==> src/rtl/seg_scan_disp_if.sv <==
// Bus bundle between the register/debug side and the seg_scan_disp display driver.
// The blink request lane exists only when SEG_BLINK_EN is defined.
interface seg_scan_disp_if #(
    parameter int NUM_DIGITS = 8
);
    logic [4*NUM_DIGITS-1:0] d;
    logic [NUM_DIGITS-1:0]   dp;
    logic [NUM_DIGITS-1:0]   en_mask;
    logic                    lz_blank;
`ifdef SEG_BLINK_EN
    logic [NUM_DIGITS-1:0]   blink;
`endif
    logic [NUM_DIGITS-1:0]   an;
    logic [6:0]              seg;
    logic                    dp_out;
    logic                    frame_done;

`ifdef SEG_BLINK_EN
    modport master (output d, dp, en_mask, lz_blank, blink,
                    input  an, seg, dp_out, frame_done);
    modport slave  (input  d, dp, en_mask, lz_blank, blink,
                    output an, seg, dp_out, frame_done);
`else
    modport master (output d, dp, en_mask, lz_blank,
                    input  an, seg, dp_out, frame_done);
    modport slave  (input  d, dp, en_mask, lz_blank,
                    output an, seg, dp_out, frame_done);
`endif
endinterface

==> src/rtl/seg_scan_disp.sv <==
// Multiplexed NUM_DIGITS hex 7-segment scanner with per-frame input snapshot, masking,
// decimal points and leading-zero blanking. Define SEG_BLINK_EN to add per-digit blinking.
module seg_scan_disp #(
    parameter int NUM_DIGITS = 8,
    parameter int DIV        = 50000,
    parameter int ACTIVE_LOW = 1
`ifdef SEG_BLINK_EN
    ,
    parameter int BLINK_FRAMES = 64
`endif
) (
    input  logic             clk,
    input  logic             rstn,
    seg_scan_disp_if.slave   bus
);
    localparam int CW = $clog2(DIV);
    localparam int IW = (NUM_DIGITS > 1) ? $clog2(NUM_DIGITS) : 1;
    localparam logic [CW-1:0] CNT_MAX = CW'(DIV - 1);
    localparam logic [IW-1:0] IDX_MAX = IW'(NUM_DIGITS - 1);

    logic [CW-1:0]           cnt;
    logic [IW-1:0]           idx;
    logic                    tick;
    logic                    wrap;
    logic                    frame_done_q;

    logic [4*NUM_DIGITS-1:0] sh_d;
    logic [NUM_DIGITS-1:0]   sh_dp;
    logic [NUM_DIGITS-1:0]   sh_en;
    logic                    sh_lz;

    logic [3:0]              nib;
    logic                    upper_zero;
    logic                    blank;
    logic [NUM_DIGITS-1:0]   an_nxt;
    logic [6:0]              seg_nxt;
    logic                    dp_nxt;

    logic [NUM_DIGITS-1:0]   an_q;
    logic [6:0]              seg_q;
    logic                    dp_q;

    function automatic logic [6:0] hex7(input logic [3:0] v);
        case (v)
            4'h0: hex7 = 7'h3F;
            4'h1: hex7 = 7'h06;
            4'h2: hex7 = 7'h5B;
            4'h3: hex7 = 7'h4F;
            4'h4: hex7 = 7'h66;
            4'h5: hex7 = 7'h6D;
            4'h6: hex7 = 7'h7D;
            4'h7: hex7 = 7'h07;
            4'h8: hex7 = 7'h7F;
            4'h9: hex7 = 7'h6F;
            4'hA: hex7 = 7'h77;
            4'hB: hex7 = 7'h7C;
            4'hC: hex7 = 7'h39;
            4'hD: hex7 = 7'h5E;
            4'hE: hex7 = 7'h79;
            default: hex7 = 7'h71;
        endcase
    endfunction

    assign tick = (cnt == CNT_MAX);
    assign wrap = tick && (idx == IDX_MAX);

    // Prescaler, digit index and the once-per-frame snapshot of the display inputs
    always_ff @(posedge clk or negedge rstn) begin
        if (!rstn) begin
            cnt          <= '0;
            idx          <= '0;
            frame_done_q <= 1'b0;
            sh_d         <= '0;
            sh_dp        <= '0;
            sh_en        <= '0;
            sh_lz        <= 1'b0;
        end else begin
            frame_done_q <= wrap;
            if (tick) begin
                cnt <= '0;
                idx <= (idx == IDX_MAX) ? '0 : idx + IW'(1);
            end else begin
                cnt <= cnt + CW'(1);
            end
            if (wrap) begin
                sh_d  <= bus.d;
                sh_dp <= bus.dp;
                sh_en <= bus.en_mask;
                sh_lz <= bus.lz_blank;
            end
        end
    end

`ifdef SEG_BLINK_EN
    localparam int FW = (BLINK_FRAMES > 1) ? $clog2(BLINK_FRAMES) : 1;
    localparam logic [FW-1:0] FCNT_MAX = FW'(BLINK_FRAMES - 1);

    logic [NUM_DIGITS-1:0] sh_blink;
    logic [FW-1:0]         fcnt;
    logic                  blink_phase;

    // Phase flips on the same edge that loads a new frame, so a frame never changes phase midway
    always_ff @(posedge clk or negedge rstn) begin
        if (!rstn) begin
            sh_blink    <= '0;
            fcnt        <= '0;
            blink_phase <= 1'b1;
        end else if (wrap) begin
            sh_blink <= bus.blink;
            if (fcnt == FCNT_MAX) begin
                fcnt        <= '0;
                blink_phase <= ~blink_phase;
            end else begin
                fcnt <= fcnt + FW'(1);
            end
        end
    end
`endif

    always_comb begin
        nib        = sh_d[4*int'(idx) +: 4];
        upper_zero = ((sh_d >> (4*int'(idx))) == '0);
        blank      = !sh_en[idx] || (sh_lz && upper_zero && (idx != '0));
`ifdef SEG_BLINK_EN
        blank      = blank || (!blink_phase && sh_blink[idx]);
`endif
        an_nxt     = '0;
        seg_nxt    = '0;
        dp_nxt     = 1'b0;
        if (!blank) begin
            an_nxt  = NUM_DIGITS'(1) << idx;
            seg_nxt = hex7(nib);
            dp_nxt  = sh_dp[idx];
        end
    end

    // All pin drivers load on the same edge so anode, segments and dp cannot skew
    always_ff @(posedge clk or negedge rstn) begin
        if (!rstn) begin
            an_q  <= '0;
            seg_q <= '0;
            dp_q  <= 1'b0;
        end else begin
            an_q  <= an_nxt;
            seg_q <= seg_nxt;
            dp_q  <= dp_nxt;
        end
    end

    assign bus.an         = (ACTIVE_LOW != 0) ? ~an_q  : an_q;
    assign bus.seg        = (ACTIVE_LOW != 0) ? ~seg_q : seg_q;
    assign bus.dp_out     = (ACTIVE_LOW != 0) ? ~dp_q  : dp_q;
    assign bus.frame_done = frame_done_q;

endmodule

==> src/flat_wrapper.sv <==
// flat-port wrapper written by rule: the top's interface ports become plain ports
module seg_scan_disp_flat 
#(
    parameter int NUM_DIGITS = 8,
    parameter int DIV        = 50000,
    parameter int ACTIVE_LOW = 1

)
  (clk, rstn, bus_d, bus_dp, bus_en_mask, bus_lz_blank, bus_an, bus_seg, bus_dp_out, bus_frame_done);
  seg_scan_disp_if #(.NUM_DIGITS(NUM_DIGITS)) bus_i ();
  input  logic clk;
  input  logic rstn;
  input wire logic [$bits(bus_i.d)-1:0] bus_d;
  input wire logic [$bits(bus_i.dp)-1:0] bus_dp;
  input wire logic [$bits(bus_i.en_mask)-1:0] bus_en_mask;
  input wire logic [$bits(bus_i.lz_blank)-1:0] bus_lz_blank;
  output wire logic [$bits(bus_i.an)-1:0] bus_an;
  output wire logic [$bits(bus_i.seg)-1:0] bus_seg;
  output wire logic [$bits(bus_i.dp_out)-1:0] bus_dp_out;
  output wire logic [$bits(bus_i.frame_done)-1:0] bus_frame_done;
  assign bus_i.d = bus_d;
  assign bus_i.dp = bus_dp;
  assign bus_i.en_mask = bus_en_mask;
  assign bus_i.lz_blank = bus_lz_blank;
  assign bus_an = bus_i.an;
  assign bus_seg = bus_i.seg;
  assign bus_dp_out = bus_i.dp_out;
  assign bus_frame_done = bus_i.frame_done;
  seg_scan_disp #(.NUM_DIGITS(NUM_DIGITS), .DIV(DIV), .ACTIVE_LOW(ACTIVE_LOW)) u_core (.clk(clk), .rstn(rstn), .bus(bus_i));
endmodule
==> config.mk <==
export PLATFORM = ihp-sg13g2
export DESIGN_NAME = seg_scan_disp_flat
export DESIGN_NICKNAME = d
export VERILOG_FILES = /design/src/rtl/seg_scan_disp_if.sv /design/src/rtl/seg_scan_disp.sv /design/src/flat_wrapper.sv
export SDC_FILE = /design/constraint.sdc
export NUM_CORES = 1
export LEC_CHECK = 0
export BUFFER_PORTS_ARGS = -buffer_cell sg13g2_buf_1
export CAP_MARGIN = 20
export CORE_MARGIN = 25
export CORE_UTILIZATION = 57
export CTS_BUF_LIST = sg13g2_buf_4 sg13g2_buf_8 sg13g2_buf_16
export DETAILED_ROUTE_END_ITERATION = 7
export PLACE_DENSITY_LB_ADDON = 0.2
export SLEW_MARGIN = 15
export SYNTH_ARGS = -nofsm -noshare
export SYNTH_HDL_FRONTEND = slang
export SYNTH_SLANG_ARGS = --single-unit
==> constraint.sdc <==
create_clock -name clk -period 1.9 [get_ports clk]
set_clock_uncertainty 0.2 [all_clocks]
set_input_delay 0.38 -clock clk [delete_from_list [all_inputs] [get_ports clk]]
set_output_delay 0.38 -clock clk [all_outputs]
set_load 0.005 [all_outputs]
==> ihp-sg13g2_excerpts/config.mk <==
# From ihp-sg13g2/config.mk (excerpt)
# A value set with ?= is a default, which the design's own settings replace.
export DONT_USE_CELLS += \
sg13g2_lgcp_1 \
sg13g2_sighold \
sg13g2_slgcp_1 \
sg13g2_dfrbp_2
export CORE_MARGIN ?= 17.5
export PLACE_DENSITY ?= 0.65
export MIN_ROUTING_LAYER    ?= Metal2
export MAX_ROUTING_LAYER    ?= Metal5
==> ihp-sg13g2_excerpts/tech.lef <==
# From ihp-sg13g2/lef/sg13g2_tech.lef (excerpt)
LAYER Metal1
  TYPE ROUTING ;
  DIRECTION HORIZONTAL ;
  PITCH 0.42 ;
  WIDTH 0.16 ;
END Metal1
LAYER Metal2
  TYPE ROUTING ;
  DIRECTION VERTICAL ;
  PITCH 0.48 ;
  WIDTH 0.20 ;
END Metal2
LAYER Metal3
  TYPE ROUTING ;
  DIRECTION HORIZONTAL ;
  PITCH 0.42 ;
  WIDTH 0.20 ;
END Metal3
LAYER Metal4
  TYPE ROUTING ;
  DIRECTION VERTICAL ;
  PITCH 0.48 ;
  WIDTH 0.20 ;
END Metal4
LAYER Metal5
  TYPE ROUTING ;
  DIRECTION HORIZONTAL ;
  PITCH 0.42 ;
  WIDTH 0.20 ;
END Metal5
# From ihp-sg13g2/lef/sg13g2_stdcell.lef (excerpt)
SITE CoreSite
  CLASS CORE ;
  SIZE 0.48 BY 3.78 ;
END CoreSite
==> ihp-sg13g2_excerpts/setRC.tcl <==
# From ihp-sg13g2/setRC.tcl (excerpt)
# Resistance in kohm and capacitance in pF, per um of wire. Final timing uses extracted values instead.
set_layer_rc -layer Metal2 -resistance 2.53519E-03 -capacitance 1.69121E-04
set_layer_rc -layer Metal3 -resistance 1.54329E-03 -capacitance 1.82832E-04
set_layer_rc -layer Metal4 -resistance 6.31424E-04 -capacitance 1.66454E-04
set_layer_rc -layer Metal5 -resistance 6.84051E-04 -capacitance 8.57431E-05
set_wire_rc -signal -resistance 2.07259E-03 -capacitance 1.73072E-04
set_wire_rc -clock -resistance 2.48603E-03 -capacitance 1.44812E-04
==> ihp-sg13g2_excerpts/cells.lib <==
/* Excerpt of the cell library that the flow read, with its values unchanged. It holds, for a
   selection of cell families, the type with the most total area after synthesis of run 1. Some
   cells of the worst setup path after synthesis of run 1 are included. Delay tables are given for
   some arcs of that path. Where several tables fit an arc's edges, the slowest sets its delay;
   tables that set no delay on this path are left out. Everything else is left out. */
/* ihp-sg13g2/lib/sg13g2_stdcell_typ_1p20V_25C.lib */
library (sg13g2_stdcell_typ_1p20V_25C) {
  delay_model : table_lookup;
  capacitive_load_unit (1,pf);
  leakage_power_unit : "1pW";
  time_unit : "1ns";
  voltage_unit : "1V";
  nom_temperature : 25;
  nom_voltage : 1.2;
  operating_conditions (sg13g2_stdcell_typ_1p20V_25C) {
    process : 1;
    temperature : 25;
    voltage : 1.2;
  }
  lu_table_template (TIMING_DELAY_7x7ds1) {
    variable_1 : input_net_transition;
    variable_2 : total_output_net_capacitance;
  }
  cell (sg13g2_buf_2) {
    area : 9.072;
    pin (X) {
      direction : "output";
      function : "A";
      timing () {
        related_pin : "A";
        timing_sense : positive_unate;
        timing_type : combinational;
        cell_rise (TIMING_DELAY_7x7ds1) {
          index_1 ("0.0186, 0.0966, 0.174, 0.3294, 0.6408, 1.263, 2.5074");
          index_2 ("0.001, 0.0468, 0.078, 0.1296, 0.216, 0.36, 0.6");
          values ( \
            "0.0560683, 0.126202, 0.169967, 0.241918, 0.362315, 0.562233, 0.895548", \
            "0.0935084, 0.164723, 0.20844, 0.280341, 0.400506, 0.601202, 0.934418", \
            "0.117733, 0.190429, 0.234213, 0.306203, 0.42641, 0.626761, 0.960431", \
            "0.152792, 0.229717, 0.272788, 0.344359, 0.46425, 0.664215, 0.997503", \
            "0.200937, 0.287749, 0.330368, 0.401223, 0.520785, 0.719891, 1.05289", \
            "0.26609, 0.368462, 0.411913, 0.48229, 0.601108, 0.800279, 1.13212", \
            "0.354724, 0.48041, 0.528316, 0.600564, 0.719995, 0.917843, 1.24889" \
          );
        }
      }
    }
    pin (A) {
      direction : "input";
      capacitance : 0.00261926;
    }
  }
  cell (sg13g2_dfrbpq_1) {
    area : 48.9888;
    cell_leakage_power : 510.516;
    pin (Q) {
      direction : "output";
      function : "IQ";
    }
    pin (CLK) {
      direction : "input";
      capacitance : 0.00276968;
    }
    pin (D) {
      direction : "input";
      capacitance : 0.00141962;
    }
    pin (RESET_B) {
      direction : "input";
      capacitance : 0.00508666;
    }
    ff (IQ,IQN) {
      clear : "RESET_B'";
      clocked_on : "CLK";
      next_state : "D";
    }
  }
  cell (sg13g2_mux2_1) {
    area : 18.144;
    cell_leakage_power : 246.339;
    pin (X) {
      direction : "output";
      function : "(!S*A0)+(S*A1)";
    }
    pin (A0) {
      direction : "input";
      capacitance : 0.00278055;
    }
    pin (A1) {
      direction : "input";
      capacitance : 0.00288461;
    }
    pin (S) {
      direction : "input";
      capacitance : 0.00505031;
    }
  }
  cell (sg13g2_mux4_1) {
    area : 38.1024;
    pin (X) {
      direction : "output";
      function : "(A0*(!S0*!S1))+(A1*(S0*!S1))+(A2*(!S0*S1))+(A3*(S0*S1))";
      timing () {
        related_pin : "S0";
        timing_sense : negative_unate;
        timing_type : combinational;
        when : "(A2 * !A3 * S1)";
        cell_fall (TIMING_DELAY_7x7ds1) {
          index_1 ("0.0186, 0.0966, 0.174, 0.3294, 0.6408, 1.263, 2.5074");
          index_2 ("0.001, 0.0234, 0.039, 0.0648, 0.108, 0.18, 0.3");
          values ( \
            "0.194835, 0.275779, 0.316005, 0.376246, 0.473544, 0.633285, 0.898353", \
            "0.234428, 0.315231, 0.355565, 0.416041, 0.513167, 0.672991, 0.938279", \
            "0.259685, 0.3404, 0.380296, 0.440952, 0.538142, 0.697789, 0.963171", \
            "0.296848, 0.377372, 0.417106, 0.477745, 0.574825, 0.734406, 0.999884", \
            "0.352369, 0.433161, 0.472763, 0.533236, 0.630368, 0.789764, 1.05485", \
            "0.432988, 0.514317, 0.554269, 0.61458, 0.711835, 0.871289, 1.13639", \
            "0.545097, 0.628162, 0.66899, 0.729649, 0.827378, 0.987331, 1.25271" \
          );
        }
      }
    }
    pin (A0) {
      direction : "input";
      capacitance : 0.0027824;
    }
    pin (A1) {
      direction : "input";
      capacitance : 0.00275974;
    }
    pin (A2) {
      direction : "input";
      capacitance : 0.00278105;
    }
    pin (A3) {
      direction : "input";
      capacitance : 0.00284281;
    }
    pin (S0) {
      direction : "input";
      capacitance : 0.00824878;
    }
    pin (S1) {
      direction : "input";
      capacitance : 0.00501805;
    }
  }
  cell (sg13g2_nor2_1) {
    area : 7.2576;
    cell_leakage_power : 82.9235;
    pin (Y) {
      direction : "output";
      function : "!(A+B)";
    }
    pin (A) {
      direction : "input";
      capacitance : 0.00304068;
    }
    pin (B) {
      direction : "input";
      capacitance : 0.00291906;
    }
  }
}
The excerpt's cells in the synthesized netlist of run 1.
Cells by type: dfrbpq_1 (number 85, area of all instances 4164.0 um^2); mux2_1 (number 58, area of all instances 1052.4 um^2); mux4_1 (number 12, area of all instances 457.2 um^2); nor2_1 (number 29, area of all instances 210.5 um^2); buf_2 (number 3, area of all instances 27.2 um^2); types not in the excerpt (27) (number 151, area of all instances 1553.1 um^2); all cells (number 338, area of all instances 7464.4 um^2).

Worst setup path after synthesis of run 1, arc by arc. Ideal clock, no wire load.

Kind: flip-flop to flip-flop. Clock arrival at the launching flip-flop: 0.0000 ns.

Arc by arc: dfrbpq_1 (timing arc CLK -> Q, edges rise -> rise, input transition 0.0000 ns, fanout 6, load capacitance 0.0222 pF, cell delay 0.2091 ns); buf_4 (timing arc A -> X, edges rise -> rise, input transition 0.0987 ns, fanout 10, load capacitance 0.0588 pF, cell delay 0.1614 ns); buf_2 (timing arc A -> X, edges rise -> rise, input transition 0.0757 ns, fanout 10, load capacitance 0.0540 pF, cell delay 0.1645 ns); mux4_1 (timing arc S0 -> X, edges rise -> fall, input transition 0.1188 ns, fanout 1, load capacitance 0.0028 pF, cell delay 0.2483 ns); mux2_2 (timing arc A1 -> X, edges fall -> fall, input transition 0.0386 ns, fanout 8, load capacitance 0.0221 pF, cell delay 0.1664 ns); nor2b_1 (timing arc B_N -> Y, edges fall -> fall, input transition 0.0652 ns, fanout 3, load capacitance 0.0081 pF, cell delay 0.0963 ns); mux2_1 (timing arc A1 -> X, edges fall -> fall, input transition 0.0487 ns, fanout 1, load capacitance 0.0030 pF, cell delay 0.1158 ns); a221oi_1 (timing arc A2 -> Y, edges fall -> rise, input transition 0.0359 ns, fanout 1, load capacitance 0.0014 pF, cell delay 0.1290 ns).

Arrival: 1.2907 ns. Data required time: 1.5609 ns. Setup slack: 0.2702 ns.

==> results of run 1 <==
==> metrics by stage <==
stage	utilization [%]	worst slack [ns]	instance area [um2]	hold WS, ns
2_1_floorplan	-	0.270	7460	0.0599
3_3_place_gp	65.1	0.0418	8110	0.0832
3_5_place_dp	65.1	0.0408	8110	0.0863
4_1_cts	78.0	0.0206	9730	0.0946
5_1_grt	78.2	0.0100	9750	0.109
6_report	78.2	0.0907	9750	0.0950
==> cell type report <==
class                           count  area share (%)
Sequential cell                    85            42.7
Multi-Input combinational cell    209            30.0
Timing Repair Buffer              165            17.5
Clock buffer                       17            7.59
Inverter                           28            1.58
Clock inverter                     11           0.614
==> worst max-delay path, stage by stage, from the launching register on <==
cell	delay, ns
dfrbpq_1	0.21
buf_2	0.16
mux4_1	0.28
nor3_1	0.12
o21ai_1	0.10
or4_1	0.25
o21ai_1	0.11
buf_1	0.18
nor4_1	0.08
==> cells in the final DEF (no fill, tap or decap), types with 7 or more instances in the layout <==
cell	Yosys	layout
dfrbpq_1	85	85
o21ai_1	7	7
nor3_1	11	11
nand2_1	11	11
dlygate4sd3_1	0	50
mux4_1	12	12
nor4_1	12	12
buf_16	0	16
buf_1	6	105
mux2_1	58	58
inv_1	27	38
nor2_1	29	29
xor2_1	7	7
xnor2_1	10	10
==> state kept, by name, summed over array words and instances (netlist names) <==
name	count
u_core.bus.frame_done	1
u_core.seg_q	7
u_core.cnt	16
u_core.idx	3
u_core.sh_d	32
u_core.sh_dp	8
u_core.sh_lz	1
u_core.an_q	8
u_core.dp_q	1
u_core.sh_en	8
==> cell families after synthesis <==
kind of cell / after synthesis / synth area share (%)
xor+xnor: 17 / 3.31
simple gates: 99 / 12.1
buf+inv: 44 / 4.98
flops: 85 / 55.8
mux: 71 / 20.5
compound gates: 22 / 3.30
==> synthesized netlist by cell type <==
| cell | instances |
|---|---|
| mux4_1 | 12 |
| nand3b_1 | 3 |
| nand4_1 | 4 |
| nor4_2 | 1 |
| nor3_1 | 11 |
| dfrbpq_1 | 85 |
| or2_1 | 2 |
| inv_2 | 1 |
| a21oi_1 | 4 |
| and2_1 | 4 |
| buf_2 | 3 |
| nor4_1 | 12 |
| a21o_1 | 3 |
| buf_1 | 6 |
| xnor2_1 | 10 |
| or4_1 | 1 |
| nand2b_1 | 4 |
| o21ai_1 | 7 |
| mux2_2 | 1 |
| nand2_1 | 11 |
| a221oi_1 | 6 |
| buf_8 | 5 |
| a22oi_1 | 2 |
| nand3_1 | 6 |
| mux2_1 | 58 |
| nor2b_1 | 6 |
| xor2_1 | 7 |
| inv_1 | 27 |
| nor3_2 | 1 |
| and3_1 | 4 |
| buf_4 | 2 |
| nor2_1 | 29 |
==> layer usage <==
layer	up-vias	part of all wire, %	track usage [%]
Metal5	-	0	0
Metal4	0	3.8	0.408
Metal1	1619	-	-
Metal2	1439	57	20.9
Metal3	92	39	10.9
==> how the worst min path moves through the flow <==
stage,startpoint,end,slack (ns)
finish,u_core.sh_en[0],u_core.an_q[0],0.09
global route,u_core.sh_en[6],u_core.an_q[6],0.11
CTS,u_core.sh_en[4],u_core.an_q[4],0.09
detailed placement,u_core.sh_en[0],u_core.an_q[0],0.09
global placement,u_core.sh_en[4],u_core.an_q[4],0.08
floorplan,u_core.sh_en[0],u_core.an_q[0],0.06
==> repair_timing <==
item	in CTS	in global routing
setup endpoints to repair	0	40
endpoints found under the hold margin	50	0
hold buffers	50	0
setup buffers	0	2
==> power groups by stage <==
stage	Combinational (uW)	Sequential [uW]	Clock, uW
floorplan	75.6	2480	0
global placement	147	2490	0
detailed placement	151	2490	0
CTS	214	2470	1890
global route	239	2470	1960
finish	216	2470	1870
==> qor.yml, run 1 <==
clock_latency_ns: 0.47
core_area_um2: 12500
die_y_um: 164
synth_cell_type_count: 32
cp.required_ns: 2.04
combPwrFrac_pct: 4.7
vias: 3150
numCtsBuffers: 17
die-area_um2: 27000
period_needed_ns: 1.81
swShare_pct: 14.9
maxCapViolations: 0
antenna_found_initial: 0
slew_headroom_pct: 86.6
violations: "fanout limit"
rrSetupSlack_ns: 0.09
power.leakage_uw: 0.262
wl_per_cell_um: 28.6
status: "complete, but fails checks"
routed-wl-metal4_um: 557
critPathArrivalTime_ns: 1.95
path_clk_slew_ns: 0.04
cts.sinks: 85
yosysWarnings: 1
gp_congestion: 0.520
drt-initial-drc-count: 163
syn-cell-area_um2: 7460
viasPerCell: 6.12
hold_depth: 2
grt_overflow: 0
nNetsFinal: 557
ys_seq_area_share_pct: 55.8
end_kind: "flop"
metal2_length_um: 8380
clockRootBuffer: "buf_4"
yosys_register_bits: 85
crit_path_start: "u_core.idx[1]"
placed_cells: 435
tap_cells: 0
route.detailed.drc: 0
p_seq_share_pct: 54.2
synth_area_leaders: "dfrbpq_1 (56%), mux2_1 (14%), mux4_1 (6.1%)"
fillers: 440
switching_power_uw: 680
syn_to_final_growth_pct: 30.7
syn_inst: 338
syn_area_per_cell_um2: 22.1
grt_pass1_vias: 3309
drv_fanout: 1
final_layout_size_suffix_gt1_share_pct: 6.02
crit_path_end: "u_core.seg_q[0]"
htree_levels: 4
start_util_pct: 59.9
powerDensity_nw_per_um2: 467
final_cells: 515
setup_viol: 0
tns_ns: 0
reg2reg_to: "u_core.seg_q[0]"
final.period_utilization_pct: 95.2
hold_violations: 0
p_clk_share_pct: 41.1
grt_pass1_wl_um: 23100
worst_pin_slew_ns: 0.336
dr.pass1.iters: 4
hold_path_class: "flop to flop"
cts.repair.resized: 0
ios: 68
grt_max_degree: 17
total_power_uw: 4550
vdd_drop_max_uv: 13600
multi_input_comb_area_um2: 2930
synth_fp_nets: 389
rsz0062_at_grt: "no"
p_int_uw: 3870
die_w_um: 164
reg2reg_depth: 8
synth_top_area_share_pct: 55.8
portBuffers: 67
drtAntennaViolNets: 0
cts_max_path_buffers: 2
fmax_mhz: 553
critPathLaunchType: "flop"
yosysTopAreaCell: "dfrbpq_1"
cp_max_fo: 8
tritoncts: "built"
critPathKind: "flop to flop"
metal3WireLength_um: 5810
regToRegStartpoint: "u_core.idx[1]"
totalWireLength_um: 14700
slew_viol_final: 0
regArea_um2: 4160
grt_usage_pct: 7.74
num_antenna_cells: 0
dp_hpwl_um: 10600
rows: 29
No activity file was read; power rests on OpenSTA's default activity.
==> run 2: changes to the inputs <==
GPL_TIMING_DRIVEN = 1   (was default)
SETUP_SLACK_MARGIN = 0.2   (was default)
==> run 2 against run 1 <==
Against the previous run:
- the run still ends with fanout limit unresolved
- final area rose by 1.8%
- first-iteration DRC count rose by 27%
- register-to-register slack improved by 0.15 ns
- fmax rose by 9.2%
- largest power group unchanged
==> qor.yml, run 2 (synthesis results as in run 1) <==
cp.required_ns: 2.03
reg2reg_to: "u_core.seg_q[1]"
final_common_cell: "buf_1"
grt_pass1_wl_um: 23500
portBuffers: 67
period_needed_ns: 1.66
end_kind: "flop"
nNetsFinal: 563
die_w_um: 164
place_ws_ns: 0.0408
final.period_utilization_pct: 87.2
slew_headroom_pct: 86.8
viasPerCell: 6.13
fillers: 426
grt_max_degree: 17
num_antenna_cells: 0
fin_ws_ns: 0.244
vias: 3194
maxCapViolations: 0
vdd_drop_max_uv: 5860
drtAntennaViolNets: 0
gp_congestion: 0.520
routed-wl-metal4_um: 715
setup_viol: 0
syn_to_final_growth_pct: 33.1
tns_ns: 0
slew_viol_final: 0
ios: 68
dp_hpwl_um: 10600
hold_path_class: "flop to flop"
grt_overflow: 0
wl_per_cell_um: 29.3
cts_max_path_buffers: 2
powerDensity_nw_per_um2: 459
hold_violations: 0
rows: 29
violations: "fanout limit"
core_area_um2: 12500
drv_fanout: 1
power.leakage_uw: 0.256
route.detailed.drc: 0
largestRegisters: "u_core.sh_d x32, u_core.cnt x16"
crit_path_start: "u_core.idx[1]"
htree_levels: 4
numCtsBuffers: 17
grt_pass1_vias: 3338
regToRegStartpoint: "u_core.idx[1]"
drt-initial-drc-count: 207
rrSetupSlack_ns: 0.24
critPathArrivalTime_ns: 1.78
fmax_mhz: 604
cp_max_fo: 8
clockRootBuffer: "buf_4"
critPathKind: "flop to flop"
grt_usage_pct: 7.86
placed_cells: 435
reg2reg_depth: 10
cts.sinks: 85
final_cell_mix: "buf_1 (100), dfrbpq_1 (80), mux2_1 (56)"
metal3WireLength_um: 5900
dr.pass1.iters: 4
start_util_pct: 59.9
top_register: "u_core.sh_d"
totalWireLength_um: 15300
metal2_length_um: 8670
crit_path_end: "u_core.seg_q[1]"
design_area_um2: 9930
die_y_um: 164
critPathLaunchType: "flop"
path_clk_slew_ns: 0.04
placement.cell_area_um2: 8110
tritoncts: "built"
worst_pin_slew_ns: 0.330
largest_reg_flops: 32
status: "complete, but fails checks"
rsz0062_at_grt: "no"
final_layout_size_suffix_gt1_share_pct: 9.98
final_cells: 521
antenna_found_initial: 0
die-area_um2: 27000
tap_cells: 0
clock_latency_ns: 0.46
## run 2: cell types whose count changed in the layout (fill, tap and decap cells not counted)
cell	before	now
mux2_2	1	3
nor4_1	12	10
nor4_2	1	3
buf_1	105	100
buf_2	5	8
inv_1	38	37
inv_2	1	2
dfrbpq_2	0	5
buf_4	5	9
mux2_1	58	56
dfrbpq_1	85	80
buf_8	1	5
## run 2: routing by layer
layer	global-route usage, %	vias to the layer above	part of all wire [%]
Metal3	10.9	104	39
Metal5	0	-	0.065
Metal4	0.458	2	4.7
Metal2	21.3	1454	57
Metal1	-	1634	-
## run 2: worst min-delay path by stage
| stage | end | from | slack [ns] | cells after the start |
|---|---|---|---|---|
| after floorplan | u_core.an_q[0] | u_core.sh_en[0] | 0.06 | 2 |
| after global placement | u_core.an_q[4] | u_core.sh_en[4] | 0.08 | 2 |
| after detailed placement | u_core.an_q[0] | u_core.sh_en[0] | 0.09 | 2 |
| after CTS | u_core.an_q[4] | u_core.sh_en[4] | 0.09 | 2 |
| after global routing | u_core.an_q[6] | u_core.sh_en[6] | 0.12 | 2 |
| final | u_core.an_q[0] | u_core.sh_en[0] | 0.1 | 2 |
## run 2: critical path, cell delays in order (launching register included)
cell and delay, ns:
dfrbpq_2 0.20, buf_8 0.08, buf_8 0.08, mux2_1 0.17, nor4_2 0.11, nand3_1 0.13
a221oi_1 0.17, nor2_1 0.08, o21ai_1 0.12, buf_4 0.14, a221oi_1 0.04
## run 2: area by class of cell
class / count / area (um2) / area share, %
sequential: 85 / 4170 / 42.0
multi-input combinational: 209 / 2950 / 29.7
timing repair buffer: 171 / 1850 / 18.6
clock buffer: 17 / 740 / 7.45
inverter: 28 / 156 / 1.57
clock inverter: 11 / 59.9 / 0.603
## run 2: repair_timing
item | in CTS | in global routing
pin swaps | 1 | 9
hold endpoints to repair | 50 | 0
setup endpoints to repair | 49 | 57
hold buffers | 50 | 0
resized for setup | 3 | 29
setup buffers | 2 | 6
cloned | 0 | 0
## run 2: stage by stage
step	utilization, %	hold WS (ns)	power (uW)
after global routing	79.6	0.116	4680
after CTS	78.3	0.0946	4570
final	79.6	0.0994	4550
after global placement	65.1	0.0832	2640
after floorplan	-	0.0599	2550
after detailed placement	65.1	0.0863	2640
## run 2: where the power goes
group / internal (uW) / switching [uW]
clock network: 1300 / 562
logic: 135 / 84.5
registers: 2440 / 33.1
total: 3880 / 679
==> run 3: changes to the inputs <==
PLACE_DENSITY = 0.88   (was default)
PLACE_DENSITY_LB_ADDON = default   (was 0.2)
==> run 3 against run 2 <==
Against the previous run:
- the run still ends with fanout limit unresolved
- utilization increased by 2.0 points
- worst setup slack got worse by 0.24 ns
- fmax decreased by 13%
- critical path depth unchanged
- critical endpoint is now u_core.seg_q[6]
- total power increased by 1.2%
- hold slack got worse by 0.013 ns
- via count increased by 12%
- clock-buffer cell count unchanged
- sequential share of layout area decreased by 0.99 points
- clock power about the same
- die area unchanged
==> qor.yml, run 3 (synthesis results as in run 1) <==
path_clk_slew_ns: 0.04
num_antenna_cells: 0
final_common_cell: "buf_1"
gp_congestion: 0.524
die-area_um2: 27000
rsz0062_at_grt: "yes"
critPathArrivalTime_ns: 2.02
design_area_um2: 10200
p_int_uw: 3880
dr.pass1.iters: 4
vdd_drop_max_uv: 7230
rows: 29
cts_max_path_buffers: 2
grt_max_degree: 17
placement.cell_area_um2: 8180
setup_viol: 0
route.detailed.drc: 0
final_layout_size_suffix_gt1_share_pct: 15.9
period_needed_ns: 1.90
totalWireLength_um: 18600
vias: 3587
final_util_pct: 81.6
cp_max_fo: 8
tritoncts: "built"
combPwrFrac_pct: 5.2
drtAntennaViolNets: 0
largestRegisters: "u_core.sh_d x32, u_core.cnt x16"
p_seq_share_pct: 53.7
viasPerCell: 6.78
critPathLaunchType: "flop"
htree_levels: 4
drt-initial-drc-count: 339
switching_power_uw: 726
grt_pass1_wl_um: 26400
numCtsBuffers: 17
antenna_found_initial: 0
top_register: "u_core.sh_d"
hold_path_class: "flop to flop"
power.leakage_uw: 0.253
violations: "fanout limit"
p_clk_share_pct: 41.1
end_kind: "flop"
final_cell_mix: "buf_1 (98), dfrbpq_1 (78), mux2_1 (57)"
dp_hpwl_um: 10700
die_y_um: 164
wl_per_cell_um: 35.2
slew_headroom_pct: 86.8
tns_ns: 0
clockRootBuffer: "buf_4"
cp.required_ns: 2.03
die_w_um: 164
maxCapViolations: 0
swShare_pct: 15.8
largest_reg_flops: 32
core_area_um2: 12500
tap_cells: 0
status: "complete, but fails checks"
drv_fanout: 1
total_power_uw: 4610
grt_overflow: 0
final.period_utilization_pct: 99.8
critPathKind: "flop to flop"
clock_latency_ns: 0.46
grt_usage_pct: 9.09
start_util_pct: 59.9
syn_to_final_growth_pct: 36.4
portBuffers: 67
grt_pass1_vias: 3557
slew_viol_final: 0
ios: 68
worst_pin_slew_ns: 0.331
hold_violations: 0
powerDensity_nw_per_um2: 453
cts.sinks: 85
fmax_mhz: 527
nNetsFinal: 571
## run 3: stage by stage
step / hold slack (ns) / std cells / setup slack, ns
finish: 0.0868 / 529 / 0.00384
global route: 0.0967 / 529 / -0.0264
CTS: 0.0933 / 521 / 0.203
detailed placement: 0.0832 / 437 / 0.0817
global placement: 0.0802 / 436 / 0.180
floorplan: 0.0599 / 338 / 0.270
## run 3: power groups by stage
stage	clock (uW)	sequential, uW	combinational, uW
CTS	1890	2470	224
global placement	0	2490	152
finish	1890	2480	240
floorplan	0	2480	75.6
global route	1990	2480	258
detailed placement	0	2490	158
## run 3: what timing repair did
item                                    CTS  global route
setup buffers                             7             8
pin swaps                                 5            21
endpoints found under the setup margin   37            66
gates resized for setup                   6            54
endpoints found under the hold margin    49             0
hold buffers                             49             0
## run 3: path summary, 6_finish.rpt
check                               start              end  slack, ns  cells past startpoint
setup / recovery            u_core.idx[1]  u_core.seg_q[6]      0.004                     10
hold / removal             u_core.cnt[10]   u_core.cnt[10]       0.09                      1
setup reg to reg            u_core.idx[1]  u_core.seg_q[6]      0.004                     10
hold reg to reg            u_core.cnt[10]   u_core.cnt[10]       0.09                      1
max in group asynchronous            rstn   u_core.sh_d[2]       0.78                      5
min in group asynchronous            rstn   u_core.sh_d[1]       0.11                      1
## run 3: area by class of cell
class	count	area (um2)
Sequential cell	85	4180
Multi-Input combinational cell	209	3080
Fill cell	364	2290
Timing Repair Buffer	179	1970
Clock buffer	17	740
Inverter	28	160
Clock inverter	11	59.9
## run 3: metal layers
layer   up-vias  wire (um)  track usage (%)
Metal5        -         11                0
Metal1     1647          -                -
Metal2     1695       9800             25.6
Metal3      243       6650             11.6
Metal4        2       2180            0.883
## run 3: critical path, stage by stage (launching register included)
cell and delay, ns:
dfrbpq_2 0.20, buf_8 0.09, buf_2 0.10, nor3_1 0.18
a21o_1 0.16, nand3_1 0.12, a221oi_1 0.26, nor2_2 0.10
o21ai_1 0.14, buf_4 0.16, a221oi_1 0.04
